`src/rtl/fetch_unit_pkg.sv`:
```
// Shared fetch-stage types and constants for the core front end.
package core_pkg;

  localparam int XLEN   = 32;
  localparam int INST_W = 32;

  localparam logic [XLEN-1:0]   RESET_PC_DEFAULT = 32'h0000_0000;
  // Word the instruction BRAM presents on its output while held in reset.
  localparam logic [INST_W-1:0] INVALID_INST     = 32'hFFFF_FFFF;

  // One fetched instruction together with the byte address it came from.
  typedef struct packed {
    logic [XLEN-1:0]   pc;
    logic [INST_W-1:0] inst;
  } fetch_entry_t;

  // The BRAM indexes by word, so the low two address bits are always cleared.
  function automatic logic [XLEN-1:0] word_align(input logic [XLEN-1:0] addr);
    return addr & ~XLEN'(3);
  endfunction

endpackage

```
`src/rtl/fetch_unit_if.sv`:
```
// Fetch-stage signal bundle: BRAM read port, redirect input, and decode handoff.
interface fetch_if;
  import core_pkg::*;

  logic              imem_en;
  logic [XLEN-1:0]   imem_addr;
  logic [INST_W-1:0] imem_dout;
  logic              redirect;
  logic [XLEN-1:0]   redirect_pc;
  logic              out_valid;
  logic              out_ready;
  logic [INST_W-1:0] out_inst;
  logic [XLEN-1:0]   out_pc;

  // Fetch unit side.
  modport master (
    output imem_en, imem_addr, out_valid, out_inst, out_pc,
    input  imem_dout, redirect, redirect_pc, out_ready
  );

  // BRAM, branch unit and decode side.
  modport slave (
    input  imem_en, imem_addr, out_valid, out_inst, out_pc,
    output imem_dout, redirect, redirect_pc, out_ready
  );
endinterface

```
`src/rtl/fetch_unit_skid_buf.sv`:
```
// Two-entry {pc,inst} skid FIFO between the BRAM response and decode.
// The head entry lives in its own register so decode sees registered outputs.
module fetch_skid_buf
  import core_pkg::*;
(
  input  logic         clk,
  input  logic         rst,
  input  logic         push,
  input  logic         pop,
  input  logic         flush,
  input  fetch_entry_t din,
  output fetch_entry_t dout,
  output logic [1:0]   count
);

  fetch_entry_t head_q;
  fetch_entry_t tail_q;
  logic [1:0]   count_q;

  // Occupancy and shift storage; flush wins over push, and a pop shifts tail into head.
  always_ff @(posedge clk) begin
    // NOTE: state registers use non-blocking assignments so every flop samples pre-edge values.
    if (rst) begin
      // NOTE: the storage is cleared as well, so the head reads all-zero after reset, not stale data.
      head_q  <= '0;
      tail_q  <= '0;
      count_q <= '0;
    end else if (flush) begin
      count_q <= '0;
    end else begin
      case ({push, pop})
        2'b10: begin
          if (count_q == 2'd0) head_q <= din;
          else                 tail_q <= din;
          count_q <= count_q + 2'd1;
        end
        2'b01: begin
          head_q  <= tail_q;
          count_q <= count_q - 2'd1;
        end
        2'b11: begin
          // Pop on an empty FIFO cannot happen, so only one or two entries occur here.
          if (count_q == 2'd1) begin
            head_q <= din;
          end else begin
            head_q <= tail_q;
            tail_q <= din;
          end
        end
        default: ;
      endcase
    end
  end

  assign dout  = head_q;
  assign count = count_q;

endmodule

```
`src/rtl/fetch_unit.sv`:
```
// Instruction fetch: owns the PC, issues one BRAM read per cycle while credit allows,
// and flushes all stale fetches on a branch/jump redirect.
module fetch_unit
  import core_pkg::*;
#(
  parameter logic [XLEN-1:0] RESET_PC = RESET_PC_DEFAULT,
  parameter int              DEPTH    = 2
) (
  input logic     clk,
  input logic     rst,
  fetch_if.master bus
);

  logic [XLEN-1:0] pc_q;
  logic [XLEN-1:0] req_pc_q;
  logic            req_q;
  logic [1:0]      count;
  logic            push;
  logic            pop;
  logic            issue;
  logic [2:0]      occupancy;
  logic [XLEN-1:0] fetch_addr;
  fetch_entry_t    resp;
  fetch_entry_t    head;

  // A redirect hides the head and blocks the pop in the same cycle it flushes.
  assign bus.out_valid = (count != 2'd0) & ~bus.redirect;
  assign pop           = bus.out_valid & bus.out_ready;

  // The BRAM word belongs to whatever was issued last cycle, unless a redirect makes it stale.
  assign push = req_q & ~bus.redirect;
  assign resp = '{pc: req_pc_q, inst: bus.imem_dout};

  // Credit check and fetch address: issue only if the word can land in the FIFO after this cycle's pop.
  always_comb begin
    // NOTE: every combinational output gets a default first so no path can infer a latch.
    occupancy  = 3'({1'b0, count}) + 3'({2'b00, req_q}) - 3'({2'b00, pop});
    fetch_addr = pc_q;
    issue      = 1'b0;
    if (bus.redirect) fetch_addr = word_align(bus.redirect_pc);
    if (!rst) issue = bus.redirect | (occupancy <= 3'(DEPTH - 1));
  end

  assign bus.imem_en   = issue;
  assign bus.imem_addr = fetch_addr;

  // PC and outstanding-request tracking; the address arithmetic wraps naturally at 2^32.
  always_ff @(posedge clk) begin
    if (rst) begin
      pc_q     <= RESET_PC;
      req_q    <= 1'b0;
      req_pc_q <= '0;
    end else if (issue) begin
      pc_q     <= fetch_addr + XLEN'(4);
      req_q    <= 1'b1;
      req_pc_q <= fetch_addr;
    end else begin
      req_q    <= 1'b0;
    end
  end

  fetch_skid_buf u_skid (
    .clk   (clk),
    .rst   (rst),
    .push  (push),
    .pop   (pop),
    .flush (bus.redirect),
    .din   (resp),
    .dout  (head),
    .count (count)
  );

  assign bus.out_inst = head.inst;
  assign bus.out_pc   = head.pc;

endmodule

```
`src/flat_wrapper.sv`:
```
// flat-port wrapper written by rule: the top's interface ports become plain ports
module fetch_unit_flat import core_pkg::*;
#(
  parameter logic [XLEN-1:0] RESET_PC = RESET_PC_DEFAULT,
  parameter int              DEPTH    = 2
)
  (clk, rst, bus_imem_en, bus_imem_addr, bus_out_valid, bus_out_inst, bus_out_pc, bus_imem_dout, bus_redirect, bus_redirect_pc, bus_out_ready);
  fetch_if bus_i ();
  input logic clk;
  input logic rst;
  output wire logic [$bits(bus_i.imem_en)-1:0] bus_imem_en;
  output wire logic [$bits(bus_i.imem_addr)-1:0] bus_imem_addr;
  output wire logic [$bits(bus_i.out_valid)-1:0] bus_out_valid;
  output wire logic [$bits(bus_i.out_inst)-1:0] bus_out_inst;
  output wire logic [$bits(bus_i.out_pc)-1:0] bus_out_pc;
  input wire logic [$bits(bus_i.imem_dout)-1:0] bus_imem_dout;
  input wire logic [$bits(bus_i.redirect)-1:0] bus_redirect;
  input wire logic [$bits(bus_i.redirect_pc)-1:0] bus_redirect_pc;
  input wire logic [$bits(bus_i.out_ready)-1:0] bus_out_ready;
  assign bus_imem_en = bus_i.imem_en;
  assign bus_imem_addr = bus_i.imem_addr;
  assign bus_out_valid = bus_i.out_valid;
  assign bus_out_inst = bus_i.out_inst;
  assign bus_out_pc = bus_i.out_pc;
  assign bus_i.imem_dout = bus_imem_dout;
  assign bus_i.redirect = bus_redirect;
  assign bus_i.redirect_pc = bus_redirect_pc;
  assign bus_i.out_ready = bus_out_ready;
  fetch_unit #(.RESET_PC(RESET_PC), .DEPTH(DEPTH)) u_core (.clk(clk), .rst(rst), .bus(bus_i));
endmodule
```
`config.mk`:
```
export PLATFORM = asap7
export DESIGN_NAME = fetch_unit_flat
export DESIGN_NICKNAME = d
export VERILOG_FILES = /design/src/rtl/fetch_unit_pkg.sv /design/src/rtl/fetch_unit_if.sv /design/src/rtl/fetch_unit_skid_buf.sv /design/src/rtl/fetch_unit.sv /design/src/flat_wrapper.sv
export SDC_FILE = /design/constraint.sdc
export NUM_CORES = 1
export LEC_CHECK = 0
export ABC_AREA = 1
export BUFFER_PORTS_ARGS = -buffer_cell BUFx4_ASAP7_75t_R
export CORE_AREA = 1 1 19.1 19.3
export CORNER = WC
export CTS_BUF_LIST = BUFx16f_ASAP7_75t_R
export CTS_CLUSTER_DIAMETER = 10
export DETAILED_ROUTE_END_ITERATION = 12
export DIE_AREA = 0 0 20.1 20.3
export PLACE_DENSITY = 0.72
export SKIP_LAST_GASP = 1
export SLEW_MARGIN = 20
export SYNTH_ARGS = -nofsm -noshare
export SYNTH_HDL_FRONTEND = slang
export SYNTH_SLANG_ARGS = --single-unit
export TNS_END_PERCENT = 50
```
`constraint.sdc`:
```
# times in ps, capacitances in fF
create_clock -name clk -period 440 [get_ports clk]
set_input_delay 22 -clock clk [delete_from_list [all_inputs] [get_ports clk]]
set_output_delay 22 -clock clk [all_outputs]
set_load 5 [all_outputs]
```
## Yosys cells after proc, flatten, opt, wreduce, memory -nomap -nowiden

Cells that the tools add are included.

| operators by class | value |
|---|---|
| divide/modulo/power cells | 0 |
| muxes and demuxes | 10 |
| shift operators | 0 |
| reductions and logical operators | 8 |
| equal/unequal tests | 7 |
| bitwise operators | 5 |
| $add $sub $neg | 5 |
| multiply operators | 0 |
| order comparisons | 1 |

Operators with widths:

| operator | count |
|---|---|
| 64-bit two-way mux | 4 |
| 64-bit case mux with 3 select lines | 1 |
| 64-bit case mux with 2 select lines | 1 |
| 32-bit by 3-bit adder with 32-bit output, second input constant | 1 |
| 32-bit two-way mux | 1 |
| 2-bit != test, second input constant | 3 |
| 2-bit nonzero test | 3 |
| 2-bit by 1-bit == test with 1-bit output, second input constant | 2 |
| 2-bit == test, second input constant | 2 |
| 2-bit case mux with 2 select lines | 1 |
| 4-bit AND reduction | 1 |
| 2-bit by 1-bit adder with 3-bit output | 1 |
| 1-bit bitwise AND | 3 |
| 3-bit by 1-bit less-or-equal comparator with 1-bit output, second input constant | 1 |
| 3-bit AND reduction | 1 |
| 3-bit nonzero test | 1 |
| 3-bit by 1-bit subtractor with 3-bit output | 1 |
| 2-bit by 1-bit adder with 2-bit output, second input constant | 1 |
| 2-bit zero test | 1 |
| 1-bit two-way mux | 2 |
| 2-bit OR reduction | 1 |
| 2-bit by 1-bit subtractor with 2-bit output, second input constant | 1 |
| 1-bit NOT | 1 |
| 1-bit OR | 1 |

| storage, ports and cells | value |
|---|---|
| bits of input ports | 68 |
| logic and storage cells | 44 |
| memory bits (writable) | 0 |
| register bits | 195 |
| output and inout bits | 98 |
| bits in latches | 0 |
| ROM bits | 0 |
| memories kept | 0 |

## Logic depth before layout (Yosys ltp)

Gate-level depths: netlist (run 1).

| logic depth | value |
|---|---|
| word-level depth | 8 |
| gate-level depth with buffers | 14 |
| depth with buffers taken out | 11 |

## By module

Synthesis (run 1) repeated with hierarchy kept, for this count alone.

| second synthesis, totals | value |
|---|---|
| cell total of the unflattened synthesis | 1447 |
| area, all modules | 174.887 sq um |

By module, submodules not included:

| module | instances | cells each | sequential area each (sq um) | area each (sq um) |
|---|---|---|---|---|
| fetch_skid_buf | 1 | 996 | 37.908 | 118.302 |
| fetch_unit | 1 | 451 | 18.371 | 56.585 |

## Worst setup path before layout (run 1)

Ideal clock, no wire load.

| timing | value |
|---|---|
| path kind | reg-to-reg |
| start point | register u_core.u_skid.count_q[1] (netlist: u_core.u_skid.count[1]) |
| end point | register u_core.pc_q[25] |
| data arrival time | 448.9 ps |
| period minus slack after synthesis | 478.9 ps |
| stages on the path, launching flop included | 12 |
| library setup time | 30.0 ps |
| buffers on the path | 1 |
| setup slack | -38.9 ps |
| required time | 410.0 ps |
| cells stage by stage | DFFHQNx1 AND2x2 NOR2x2 NAND2x1 INVx1 NAND2x1 OAI21x1 NAND2x2 INVx4 BUFx3 NOR2x1 AOI21x1 |

| between the ends | value |
|---|---|
| longest elaborated chain between the ends | 7 |
| elaborated cells between the ends (all ways) | 8 |
| classes of those cells | add/sub: 2; order compare: 1; mux: 1; bitwise: 3; reduce/logical: 1 |

Ends and longest elaborated chain:

| what | line | source |
|---|---|---|
| from (decl) | fetch_unit_skid_buf.sv:18 | `logic [1:0] count_q;` |
| from (signal assigned) | fetch_unit_skid_buf.sv:35 | `count_q <= count_q + 2'd1;` |
| from (signal assigned) | fetch_unit_skid_buf.sv:39 | `count_q <= count_q - 2'd1;` |
| 2-bit nonzero test | fetch_unit.sv:27 | `assign bus.out_valid = (count != 2'd0) & ~bus.redirect;` |
| 1-bit bitwise AND | fetch_unit.sv:27 |  |
| named net bus_out_valid | flat_wrapper.sv:13 | `output wire logic [$bits(bus_i.out_valid)-1:0] bus_out_valid;` |
| 1-bit bitwise AND | fetch_unit.sv:28 | `assign pop = bus.out_valid & bus.out_ready;` |
| 3-bit by 1-bit subtractor with 3-bit output | fetch_unit.sv:37 | `occupancy = 3'({1'b0, count}) + 3'({2'b00, req_q}) - 3'({2'b00, pop});` |
| 3-bit by 1-bit less-or-equal comparator with 1-bit output | fetch_unit.sv:41 | `if (!rst) issue = bus.redirect \| (occupancy <= 3'(DEPTH - 1));` |
| 1-bit OR | fetch_unit.sv:41 |  |
| 1-bit two-way mux | fetch_unit.sv:41 |  |
| to (signal assigned) | fetch_unit.sv:54 | `pc_q <= fetch_addr + XLEN'(4);` |
| to (decl) | fetch_unit.sv:14 | `logic [XLEN-1:0] pc_q;` |

The timed path passes the listed nets, and every way through them passes these cells.
A chain may end at the register's enable or synchronous reset.

## Worst setup path in the final report (run 1)

| timing | value |
|---|---|
| start point | register u_core.u_skid.count_q[1] (netlist: u_core.u_skid.count[1]) |
| end point | register u_core.req_pc_q[26] |

| between the ends | value |
|---|---|
| longest elaborated chain between the ends | 7 |
| elaborated cells between the ends (all ways) | 8 |
| classes of those cells | add/sub: 2; order compare: 1; mux: 1; bitwise: 3; reduce/logical: 1 |

Ends and longest elaborated chain:

| what | line | source |
|---|---|---|
| 2-bit nonzero test | fetch_unit.sv:27 |  |
| 1-bit bitwise AND | fetch_unit.sv:27 |  |
| 1-bit bitwise AND | fetch_unit.sv:28 |  |
| 3-bit by 1-bit subtractor with 3-bit output * | fetch_unit.sv:37 |  |
| 3-bit by 1-bit less-or-equal comparator with 1-bit output * | fetch_unit.sv:41 |  |
| 1-bit OR * | fetch_unit.sv:41 |  |
| 1-bit two-way mux * | fetch_unit.sv:41 |  |
| to (signal assigned) | fetch_unit.sv:56 | `req_pc_q <= fetch_addr;` |
| to (decl) | fetch_unit.sv:15 | `logic [XLEN-1:0] req_pc_q;` |

Mark *: on every way between the ends. The rest lies on a longest branch, timed or not.

==> run summary, run 1 <==
The number of design-rule violations left by the first detailed-router iteration is 201. For this block, wires on M2 add up to 1314 µm. In this run the critical register-to-register path is launched from u_core.u_skid.count[1]. The routed design uses 1339 µm of M3 wire.

The delay of the slowest cell on the worst path is 79 ps. The most common cell in the synthesized netlist is NOR2x1. The via count of the first global-routing pass came out at 9826. The top cell type's share of synthesized area is 0.3477. The static power due to leakage came out at 2393 nW. The total of fill cells in the finished design came out at 1703. The M3 track demand over resource in global routing came out at 0.1659. Global routing finished with a remaining overflow of 0.

The total wirelength of the detailed-routed design came out at 2952 µm. The number of standard cells after synthesis is 1307. The worst-case vdd ir drop is 3.826 mV. The per-cell via count in the routed design is 6.528. The nature of the critical path startpoint is a flop. The post-placement cell area is 180.4 µm².

Averaged over all synthesized cells, the footprint is 0.1239 µm². Across the run, the number of max-cap violations was 0. The average wire per standard cell is 1.798 µm. In the synthesized netlist the async set-or-reset flop fraction comes to 0. The most used flip-flop cell after synthesis is DFFHQNx1. The category of cells accounting for the largest share of critical-path delay is simple AND/OR/NAND/NOR gates. The pre-CTS setup slack is -6.587 ps. STA classifies the critical path endpoint as a flop. The synthesis warning total is 1.

The critical path depth is 11. Data arrives at the worst endpoint at 487 ps. The clock passes through at most 2 buffers. The power per cell area is 5945 mW/mm². The fraction of M4 tracks used by global routing is 0.02431. Across the routed clock network, the largest skew measured is 7.250 ps. The required time of the worst setup path is 495 ps.

Across all setup checks in the final design, the least slack found is 7.203 ps. The cell that appears most often on the critical path is NAND2x2. After global routing, the most crowded layer is M2. The flow ran to the end, and the final reports show no timing, DRC or antenna violations. Setup violations remaining at the end of the flow were counted as 0. Measured against its own limit, the worst slew margin works out to 0.3342.

The total count of max-transition violations in the final report was 0. The startpoint identified for the worst hold timing path is rst. By area the synthesized netlist is led by DFFHQNx1 (35%), NOR2x1 (12%), NAND2x1 (8.9%). The weighted congestion at the end of routability-driven global placement is 0.5367. The count of endpoints failing hold in the final timing report came to 0.

The start-to-end type of the worst setup path is reg -> reg. The pin count of the biggest net entering global routing came out at 63. The floorplan step set the die width to 20.10 µm. The worst setup path startpoint is u_core.u_skid.count[1]. The multi-input logic area came out at 88.31 µm². The slowest stage of the critical path is the DFFHQNx1 cell. The die extent in y came out at 20.30 µm. The number of distinct library cell variants in the gate-level netlist after synthesis is 29. The buffer type at the clock tree root is BUFx16f. Pin placement for this block handled 166 I/O pins. The maximum achievable frequency came out at 2.311 GHz. The worst register-to-register path has a depth of 11. The cell area after synthesis is 161.9 µm². The placeable core region came out at 326.3 µm². The number of synthesized register bits came out at 193.

Hold timing on the final database bottoms out at a slack of 10.85 ps. In this run, CTS created clock tree buffers numbering 17. The number of antenna diodes in the final layout is 0. The transition at the pin with the smallest max-transition slack came out at 213.1 ps.

The time the final worst path needs with I/O delays and setup came out at 432.8 ps. The synthesized net count is 1375. The first global-routing pass estimated 4769 µm of wire. The sequential cell area in the final layout is 56.28 µm². The final instance area came out at 193.0 µm².

The number of rows created at floorplan came out at 67. The critical path goes through AND2x2 > NOR2x2 > NAND2x2 > INVx2 > NAND2x2 > OAI21x1 > NAND2x2 > BUFx6f > BUFx12f > NOR2x1 > AOI211x1. The most critical setup path has its endpoint at u_core.req_pc_q[26].

The register-to-register setup slack came out at 7 ps. Setup repair after global routing could not meet its margin everywhere. The clock-pin slew on the worst setup and hold paths came out at 19 ps. The clock drives 193 sinks.

In the final layout, the share of cells above drive strength 1 is 0.3216. The remaining antenna violation count after routing came out at 0. The endpoint identified for the worst register-to-register timing path is u_core.req_pc_q[26]. The vias after detailed routing came out at 10720.

By count the netlist is led by NOR2x1 (230), DFFHQNx1 (193), NAND2x1 (165), BUFx2 (130), INVx1 (124). Buffers placed on the I/O ports in this run total 163. For this configuration, the core starts out at a cell density of 0.4962. TritonCTS built the clock tree.

The area growth from synthesis to layout is 19.23%. The total global-route track usage came out at 0.08923. The share of the yosys chip area belonging to registers is 0.3477. In the global route stage, M2 resource usage came out at 0.2253. The biggest area contributor in the post-synthesis netlist is DFFHQNx1.

The detailed placement HPWL is 2154 µm. The number of levels in the clock H-tree is 4. The sum of M4 wire segment lengths after detailed routing is 233 µm. The die covers 408.0 µm². Before antenna repair, the detailed router went through 3 iterations. The post-route DRC violation count came out at 0.

The clock latency of the later-clocked register in the worst-skew pair is 86 ps. The path class of the lowest-slack min-delay path is in -> reg. In this run the worst path has a maximum fanout of 19. The final worst-path cycle share came out at 0.9836. The total buffers and inverters traversed by the critical path is 3. The net count of the finished layout came out at 1563.
==> state kept, by name, summed over array words and instances, names as in the netlist <==
signal	cells
u_core.pc_q	30
u_core.u_skid.dout	64
u_core.u_skid.tail_q	64
u_core.u_skid.count	2
u_core.req_pc_q	32
u_core.req_q	1
==> per-layer routing <==
| layer | share of wire | vias to the layer above |
|---|---|---|
| M7 | 0 | - |
| M6 | 0 | 0 |
| M5 | 0.022 | 0 |
| M4 | 0.079 | 77 |
| M3 | 0.45 | 440 |
| M2 | 0.45 | 5679 |
| M1 | - | 4523 |
==> worst min-delay path by stage <==
stage	to	slack, ps	depth (start not counted)
after floorplan	u_core.u_skid.dout[0]	53	3
after global placement	u_core.req_pc_q[2]	77	2
after detailed placement	u_core.req_pc_q[2]	78	2
after CTS	u_core.req_pc_q[2]	6	3
after global routing	u_core.req_pc_q[2]	8	3
final	u_core.req_pc_q[0]	11	3
==> through the flow <==
stage            util  cells  TNS, ps  power (mW)
6_report       0.5916   1642        0       1.148
5_1_grt        0.5916   1642   -286.7       1.180
4_1_cts        0.5880   1639        0       1.153
3_5_place_dp   0.5529   1566   -19.60      0.7214
3_3_place_gp   0.5529   1566   -4.042      0.7198
2_1_floorplan       -   1307   -852.2      0.6551
==> where the power goes <==
part           switching, mW  leakage [nW]  internal (mW)  total (mW)
sequential            0.0157           527          0.444       0.460
combinational          0.146          1710          0.110       0.257
clock                  0.175           159          0.255       0.430
==> timing repair <==
action	in CTS	in global routing
pin swaps	4	4
endpoints found under the hold margin	65	0
gates cloned	2	1
setup endpoints to repair	16	96
setup buffers	6	3
hold buffers	33	0
gates resized for setup	15	18
==> cell families (layout without fill, tap and decap cells) <==
group                     after synthesis  in the layout  synth area share
xor gates and xnor gates               16             16           0.01594
AOI/OAI and AO/OA                     370            370            0.2676
DFF                                   193            193            0.3477
and+or+nand+nor                       453            453            0.2597
buffers and inverters                 275            476            0.1092
==> layout by cell type (no fill, tap or decap), drive strengths merged <==
cell type / Yosys / routed
BUF: 149 / 336
NOR2: 239 / 239
DFFHQN: 193 / 193
NAND2: 181 / 181
INV: 126 / 138
OAI21: 110 / 110
AOI21: 84 / 84
AO21: 68 / 68
OA211: 64 / 64
AOI211: 31 / 31
AND2: 17 / 17
XOR2: 16 / 16
OAI22: 12 / 12
NAND3: 9 / 9
AND3: 2 / 2
NOR3: 2 / 2
OR2: 2 / 2
CKINVDC: 0 / 2
OA21: 1 / 1
OR4: 1 / 1
==> final cells by class <==
cell class | instances | area share
well taps | 134 | 0.02024
repair inverters | 2 | 0.001058
multi-input cells | 839 | 0.4575
repair buffers | 316 | 0.1589
clock inverters | 12 | 0.007932
clock buffers | 20 | 0.03324
inverters | 126 | 0.02946
flip-flops and latches | 193 | 0.2916
==> worst register-to-register path: stages (launching register included) <==
cell	delay, ps
DFFHQNx1	79
AND2x2	42
NOR2x2	22
NAND2x2	29
INVx2	20
NAND2x2	20
OAI21x1	25
NAND2x2	38
BUFx6f	41
BUFx12f	37
NOR2x1	28
AOI211x1	22
Power figures use the tool's default switching activity.
==> run 2: changes to the inputs <==
--- a/config.mk
+++ b/config.mk
@@ -9,7 +9,7 @@
 export BUFFER_PORTS_ARGS = -buffer_cell BUFx4_ASAP7_75t_R
 export CORE_AREA = 1 1 19.1 19.3
 export CORNER = WC
-export CTS_BUF_LIST = BUFx16f_ASAP7_75t_R
+export CTS_BUF_LIST = BUFx4_ASAP7_75t_R BUFx8_ASAP7_75t_R
 export CTS_CLUSTER_DIAMETER = 10
 export DETAILED_ROUTE_END_ITERATION = 12
 export DIE_AREA = 0 0 20.1 20.3
==> run summary, run 2 (same netlist as run 1, synthesis figures left out) <==
The flow ran to the end, but the final reports show violations. The final reports fail on setup timing. The clock passes through at most 2 buffers.

The remaining antenna violation count after routing came out at 0. The floorplan step defined a core boundary enclosing 326.3 µm². The most frequent standard cell in the layout excluding fill and tap cells is NOR2x1. The worst-case headroom to the max-slew limit is 0.3648. 166 I/O pins were placed. The final layout contains routed wiring with a total length of 3048 µm. The count of max-cap constraint violations is 0. The analysis attributes to net switching a power of 321.3 µW.

The transition at the pin with the smallest max-transition slack came out at 203.3 ps. In the layout the commonest cells are NOR2x1 (214), DFFHQNx1 (193), BUFx4 (165). The register share of total power came out at 0.457. The fraction of final layout cells with drive strength greater than 1 is 0.3571.

Port buffering added 163 buffers. The worst setup path startpoint is u_core.u_skid.count[0]. The final instance area came out at 196.5 µm². The cell depth of the worst min-delay path is 6. The post-route DRC violation count is 0. The part of the total power dissipated in combinational logic came out at 0.271.

The maximum achievable frequency came out at 2.147 GHz. The detailed placement HPWL is 2154 µm. The placed instances occupy a cell area of 180.4 µm². The horizontal die dimension is 20.10 µm. The net count of the finished layout is 1623. Dividing the detail-routed via count by the number of cells gives 6.486. For this run, the detailed router's first-pass iteration total came to 4. The analysis attributes to cell leakage a power of 2433 nW.

The average wire per standard cell came out at 1.791 µm. Setup repair after global routing could not meet its margin everywhere. The nature of the critical path startpoint is a flop. The floorplan step set the die height to 20.30 µm. The required time of the worst setup path is 532 ps. The number of levels in the clock H-tree is 4.

Across all register-to-register paths, the minimum setup slack is -26 ps. The count of endpoints failing hold in the final timing report came out at 0. The depth of the most critical reg-to-reg path came out at 13. The pre-CTS setup slack is -6.587 ps. The number of design-rule violations left by the first detailed-router iteration is 224.

The total count of max-transition violations in the final report is 0. Setup violations remaining at the end of the flow were counted as 87. The total of fill cells in the finished design came out at 1731. The part of the power in the clock network came out at 0.273.

Across the VDD grid, the largest voltage drop is 2.105 mV. The path class of the tightest hold or removal check is in -> reg. The final worst-path cycle share came out at 1.058. The global-route congestion overflow total is 0. The clock latency of the later-clocked register in the worst-skew pair came out at 122 ps. The weighted congestion at the end of routability-driven global placement came out at 0.5367. The via count of the first global-routing pass came out at 10030. The endpoint kind of the worst setup timing path is a flop. The final worst setup slack came out at -25.72 ps. The critical path in this run is classified as reg -> reg. The worst path arrival time came out at 557 ps. The detailed router put a total of 1334 µm of wire on M2. The worst path in the final design needs a cycle of 465.7 ps, including I/O delays and setup.

The clock-pin slew on the worst setup and hold paths came out at 31 ps. Entering global routing, the biggest net connects 63 pins. The worst register-to-register path begins at u_core.u_skid.count[0]. The vias after detailed routing came out at 11040. The design internal power is 676.7 µW. The endpoint of the lowest-slack register-to-register path is u_core.req_pc_q[28]. The tree is rooted in a BUFx4. The number of buffers created by CTS came out at 17. The setup clock skew after layout is 9.373 ps. The number of sinks on the clock net is 193. The critical path ends at u_core.req_pc_q[28].

The CTS tree is done. The sum of M4 wire segment lengths after detailed routing is 237 µm. The full die area came out at 408.0 µm².

The proportion of total power due to net switching came out at 0.3211. The repair_antennas step left the layout with diodes totalling 0. The worst-path maximum fanout came out at 7. For this configuration, the core starts out at a cell density of 0.4962.

The initialized floorplan defines 67 standard-cell rows. The power per cell area is 5091 mW/mm². The total global-route track usage came out at 0.08975. The signed area change from the synthesized netlist to the final layout is 21.38%. The wire length of the first global-routing pass came out at 4823 µm. The wire length on M3 is 1412 µm.
-- run 2: per-stage QoR --
| stage | std cells | util | TNS [ps] | total power, mW | hold WS [ps] |
|---|---|---|---|---|---|
| CTS | 1679 | 0.5874 | -200.1 | 0.9963 | 2.039 |
| finish | 1702 | 0.6022 | -879.5 | 1.000 | 9.479 |
| detailed placement | 1566 | 0.5529 | -19.60 | 0.7214 | 78.38 |
| global route | 1702 | 0.6022 | -2908 | 1.033 | 2.211 |
| floorplan | 1307 | - | -852.2 | 0.6551 | 52.86 |
| global placement | 1566 | 0.5529 | -4.042 | 0.7198 | 77.47 |
-- run 2: worst min path at each step --
stage	from	slack, ps	end
2_1_floorplan	bus_imem_dout[0]	53	u_core.u_skid.dout[0]
3_3_place_gp	rst	77	u_core.req_pc_q[2]
3_5_place_dp	rst	78	u_core.req_pc_q[2]
4_1_cts	bus_redirect_pc[25]	2	u_core.pc_q[25]
5_1_grt	bus_redirect_pc[25]	2	u_core.pc_q[25]
6_report	bus_redirect_pc[25]	9	u_core.pc_q[25]
-- run 2: what timing repair did --
action / CTS / global route
endpoints found under the hold margin: 84 / 0
cloned: 1 / 5
pin swaps: 4 / 0
setup endpoints to repair: 18 / 124
gates resized for setup: 14 / 48
hold buffers: 73 / 0
setup buffers: 7 / 18
-- run 2: layer usage --
layer	global-route usage	share of wire
M2	0.2249	0.44
M3	0.1694	0.46
M4	0.02431	0.078
M5	0.01942	0.021
M6	0	0
M7	0	0
-- run 2: layout make-up --
type                    instances  area (µm²)  share of cell area
clock buffers                  18       3.003             0.01529
clock inverters                14       1.750            0.008904
inverters                     126       5.686             0.02894
multi-input cells             839       89.13              0.4536
flip-flops and latches        193       56.28              0.2864
well taps                     134       3.907             0.01989
repair buffers                376       36.54              0.1859
repair inverters                2      0.2041            0.001039
-- run 2: worst max-delay path, stage by stage, from the launching register on --
cell	delay (ps)
DFFHQNx1	82
AND2x2	42
NOR2x2	22
NAND2x2	27
INVx2	19
NAND2x2	19
OAI21x1	25
NAND2x2	37
BUFx6f	40
BUFx12f	25
BUFx6f	29
BUFx3	29
NOR2x1	15
AOI211x1	21
-- run 2: power groups by stage --
stage / logic [mW] / registers [mW] / clock network (mW)
finish: 0.271 / 0.457 / 0.273
global route: 0.284 / 0.458 / 0.290
CTS: 0.261 / 0.457 / 0.278
detailed placement: 0.250 / 0.472 / 0
global placement: 0.248 / 0.471 / 0
floorplan: 0.185 / 0.470 / 0
==> run 3: changes to the inputs <==
--- a/config.mk
+++ b/config.mk
@@ -7,16 +7,19 @@
 export LEC_CHECK = 0
 export ABC_AREA = 1
 export BUFFER_PORTS_ARGS = -buffer_cell BUFx4_ASAP7_75t_R
-export CORE_AREA = 1 1 19.1 19.3
+export CORE_AREA = 1 1 19.9 20.1
 export CORNER = WC
 export CTS_BUF_LIST = BUFx4_ASAP7_75t_R BUFx8_ASAP7_75t_R
 export CTS_CLUSTER_DIAMETER = 10
 export DETAILED_ROUTE_END_ITERATION = 12
-export DIE_AREA = 0 0 20.1 20.3
-export PLACE_DENSITY = 0.72
+export DIE_AREA = 0 0 20.9 21.1
+export PLACE_DENSITY = 0.71
+export SKIP_CTS_REPAIR_TIMING = 1
 export SKIP_LAST_GASP = 1
 export SLEW_MARGIN = 20
 export SYNTH_ARGS = -nofsm -noshare
 export SYNTH_HDL_FRONTEND = slang
+export SYNTH_HIERARCHICAL = 1
+export SYNTH_MINIMUM_KEEP_SIZE = 0
 export SYNTH_SLANG_ARGS = --single-unit
 export TNS_END_PERCENT = 50
==> run summary, run 3 <==
The run finished, with violations left. The checks that failed: setup timing. The worst path arrival time is 465 ps.

After clock tree synthesis, the clock-pin slew on the worst setup and hold paths is 31 ps. In this run, synthesis produced a sequential element count of 193. The internal power of the cells totals 667.7 µW. The maximum buffer depth of the clock tree came out at 2.

The number of standard cells after synthesis came out at 1447. The average wire per standard cell came out at 1.839 µm. The total wirelength of the detailed-routed design is 3665 µm. The count of max-cap constraint violations is 0. STA classifies the critical path startpoint as a flop. The count of TritonRoute iterations in the first routing pass came out at 4. The share of the yosys chip area belonging to registers is 0.3218. The cell area after synthesis came out at 174.9 µm². The sequential cell area in the final layout came out at 56.28 µm². The signed area change from the synthesized netlist to the final layout came out at 28.08%. The worst-case vdd ir drop is 2.591 mV. Among all cell types in the netlist, the one instantiated most often is INVx1. The transition at the pin with the smallest max-transition slack is 165.9 ps.

Measured against its own limit, the worst slew margin works out to 0.4816. At the end of routability-driven placement, the weighted congestion stood at 0.5267. The wire length of the first global-routing pass is 5479 µm. The proportion of total power due to net switching came out at 0.3122. The post-route DRC violation count is 0.

When the netlist entered floorplanning its net count stood at 1515. The vias after detailed routing came out at 12550. The final instance area came out at 224.0 µm². The port buffer count came out at 163.

The remaining antenna violation count after routing came out at 0. Measured along the x axis, the die boundary spans 20.90 µm. The clock latency of the later-clocked register in the worst-skew pair is 121 ps. By area the synthesized netlist is led by DFFHQNx1 (32%), OAI21x1 (12%), AOI21x1 (10%).

The die extent in y is 21.10 µm. The total of fill cells in the finished design came out at 1823. The setup clock skew after layout came out at 8.820 ps. The total global-route track usage is 0.09429.

The synthesis warning total came out at 34. In this run the worst hold path is classified as in -> reg. For this run, asynchronously set or reset flops after synthesis account for 0. The total count of max-transition violations in the final report came out at 0. The final worst-path cycle share came out at 1.107.

The number of design-rule violations left by the first detailed-router iteration is 158. The maximum achievable frequency came out at 2.052 GHz. STA classifies the critical path endpoint as a primary output. Dividing the synthesized area by the synthesized cell count gives 0.1209 µm². The global-route congestion overflow total came out at 0. 0 antenna diodes ended up in the layout.

The most frequent standard cell in the layout excluding fill and tap cells is INVx1. The tree built by TritonCTS fans out to 193 sinks. The top cell type's share of synthesized area is 0.3218. The critical path is of the reg -> out type. The final worst setup slack came out at -47.28 ps. After layout, the minimum clock period comes to 487.3 ps. The share of total power dissipated in sequential elements is 0.463. The starting density of the core came out at 0.4910. The required time of the worst setup path came out at 418 ps.

TritonCTS built the clock tree. The initialized floorplan defines 70 standard-cell rows. The part of the total power dissipated in combinational logic came out at 0.255.

The fraction of final layout cells with drive strength greater than 1 came out at 0.3627. The net count of the finished layout came out at 1908. The worst hold slack after final layout is 5.890 ps. The number of top-level design ports is 166. The via count of the first global-routing pass came out at 11130.

The synthesized design spends more area on one cell type than any other, namely DFFHQNx1. In the routed layout, each cell is associated on average with a via count of 6.296. The part of the power in the clock network came out at 0.282. The power per cell area is 4354 mW/mm². Setup repair after global routing could not meet its margin everywhere. The number of distinct library cell variants in the gate-level netlist after synthesis came out at 29. After synthesis, the most frequently instantiated cells are INVx1 (286), DFFHQNx1 (193), NAND2x1 (185), OAI21x1 (183), AOI21x1 (152). For this run, the leading register cell type out of synthesis is DFFHQNx1. The placeable core region is 356.2 µm².

The number of buffers created by CTS came out at 17. The worst-path maximum fanout came out at 3. The number of levels in the clock H-tree is 4. The post-placement cell area is 199.8 µm². The full die area came out at 441.0 µm². Once layout is complete, the utilization of the core stands at 0.6289.

In the layout the commonest cells are INVx1 (282), BUFx2 (193), DFFHQNx1 (193). The buffer type at the clock tree root is BUFx4. The count of endpoints failing hold in the final timing report is 0.

The count of final setup violators is 180. Summing all multi-input logic gate instances after layout gives 94.26 µm². The pin count of the biggest net entering global routing is 48. The net switching power came out at 304.5 µW.

The static power due to leakage came out at 3094 nW. The detailed placement HPWL came out at 2554 µm.
-- run 3: cell types whose count changed in the layout (fill, tap and decap cells not counted), moves of 27 or more --
| cell | previous run | this run |
|---|---|---|
| AOI21x1 | 84 | 152 |
| AOI211x1 | 31 | 0 |
| INVx1 | 122 | 282 |
| OAI21x1 | 110 | 183 |
| NAND3x1 | 8 | 66 |
| BUFx6f | 20 | 50 |
| NAND2x2 | 19 | 52 |
| OA211x2 | 64 | 0 |
| INVx2 | 4 | 71 |
| BUFx2 | 161 | 193 |
| OAI22x1 | 12 | 39 |
| AO21x1 | 66 | 6 |
| NOR2x1 | 214 | 99 |
-- run 3: cell families after synthesis --
kind of cell	after synthesis	synth area share
simple gates	401	0.2406
flops	193	0.3218
compound gates	390	0.2647
buf+inv	446	0.1573
xor+xnor	17	0.01559
-- run 3: power groups by stage --
stage	combinational, mW	clock, mW	sequential [mW]
CTS	0.225	0.279	0.452
finish	0.248	0.275	0.452
global route	0.260	0.292	0.452
global placement	0.224	0	0.466
floorplan	0.164	0	0.464
detailed placement	0.225	0	0.466
-- run 3: final cells by class --
cell class	count	area share
Clock buffer	21	0.01510
Clock inverter	11	0.005337
Inverter	355	0.07466
Multi-Input combinational cell	808	0.4208
Sequential cell	193	0.2513
Tap cell	140	0.01823
Timing Repair Buffer	464	0.2143
Timing Repair inverter	1	0.0002604
-- run 3: stage by stage --
step	cells	TNS, ps	setup WS (ps)	power [mW]
after floorplan	1447	-4430	-37.32	0.6280
after global placement	1805	-348.1	-27.73	0.6898
after detailed placement	1805	-1115	-30.31	0.6910
after CTS	1837	-2077	-108.9	0.9559
after global routing	1993	-6719	-71.32	1.004
final	1993	-3647	-47.28	0.9753
-- run 3: metal layers --
metal | track usage | vias to the layer above | wire length, µm | part of all wire
M6 | 0 | 0 | 0 | 0
M4 | 0.02870 | 72 | 277 | 0.076
M3 | 0.1787 | 500 | 1762 | 0.48
M1 | - | 5206 | - | -
M5 | 0.01906 | 0 | 60 | 0.016
M7 | 0 | - | 0 | 0
M2 | 0.2347 | 6770 | 1564 | 0.43
-- run 3: worst max-delay path: stages (launching register included) --
cell and delay, ps:
DFFHQNx1 85, INVx1 26, BUFx3 28, AND4x1 49
BUFx3 30, NOR2x1 14, OAI21x1 34, NAND2x2 26
INVx3 20, BUFx6f 31
-- run 3: final timing paths --
check	from	end	slack, ps	cells after the start
min reg2reg	u_core/req_pc_q[25]	u_core/req_pc_q[25]	78	1
max	u_core/u_skid/count[1]	bus_imem_en	-47	9
max reg2reg	u_core/u_skid/count[1]	u_core/u_skid/dout[8]	-46	14
min	bus_redirect_pc[4]	u_core/req_pc_q[4]	6	6
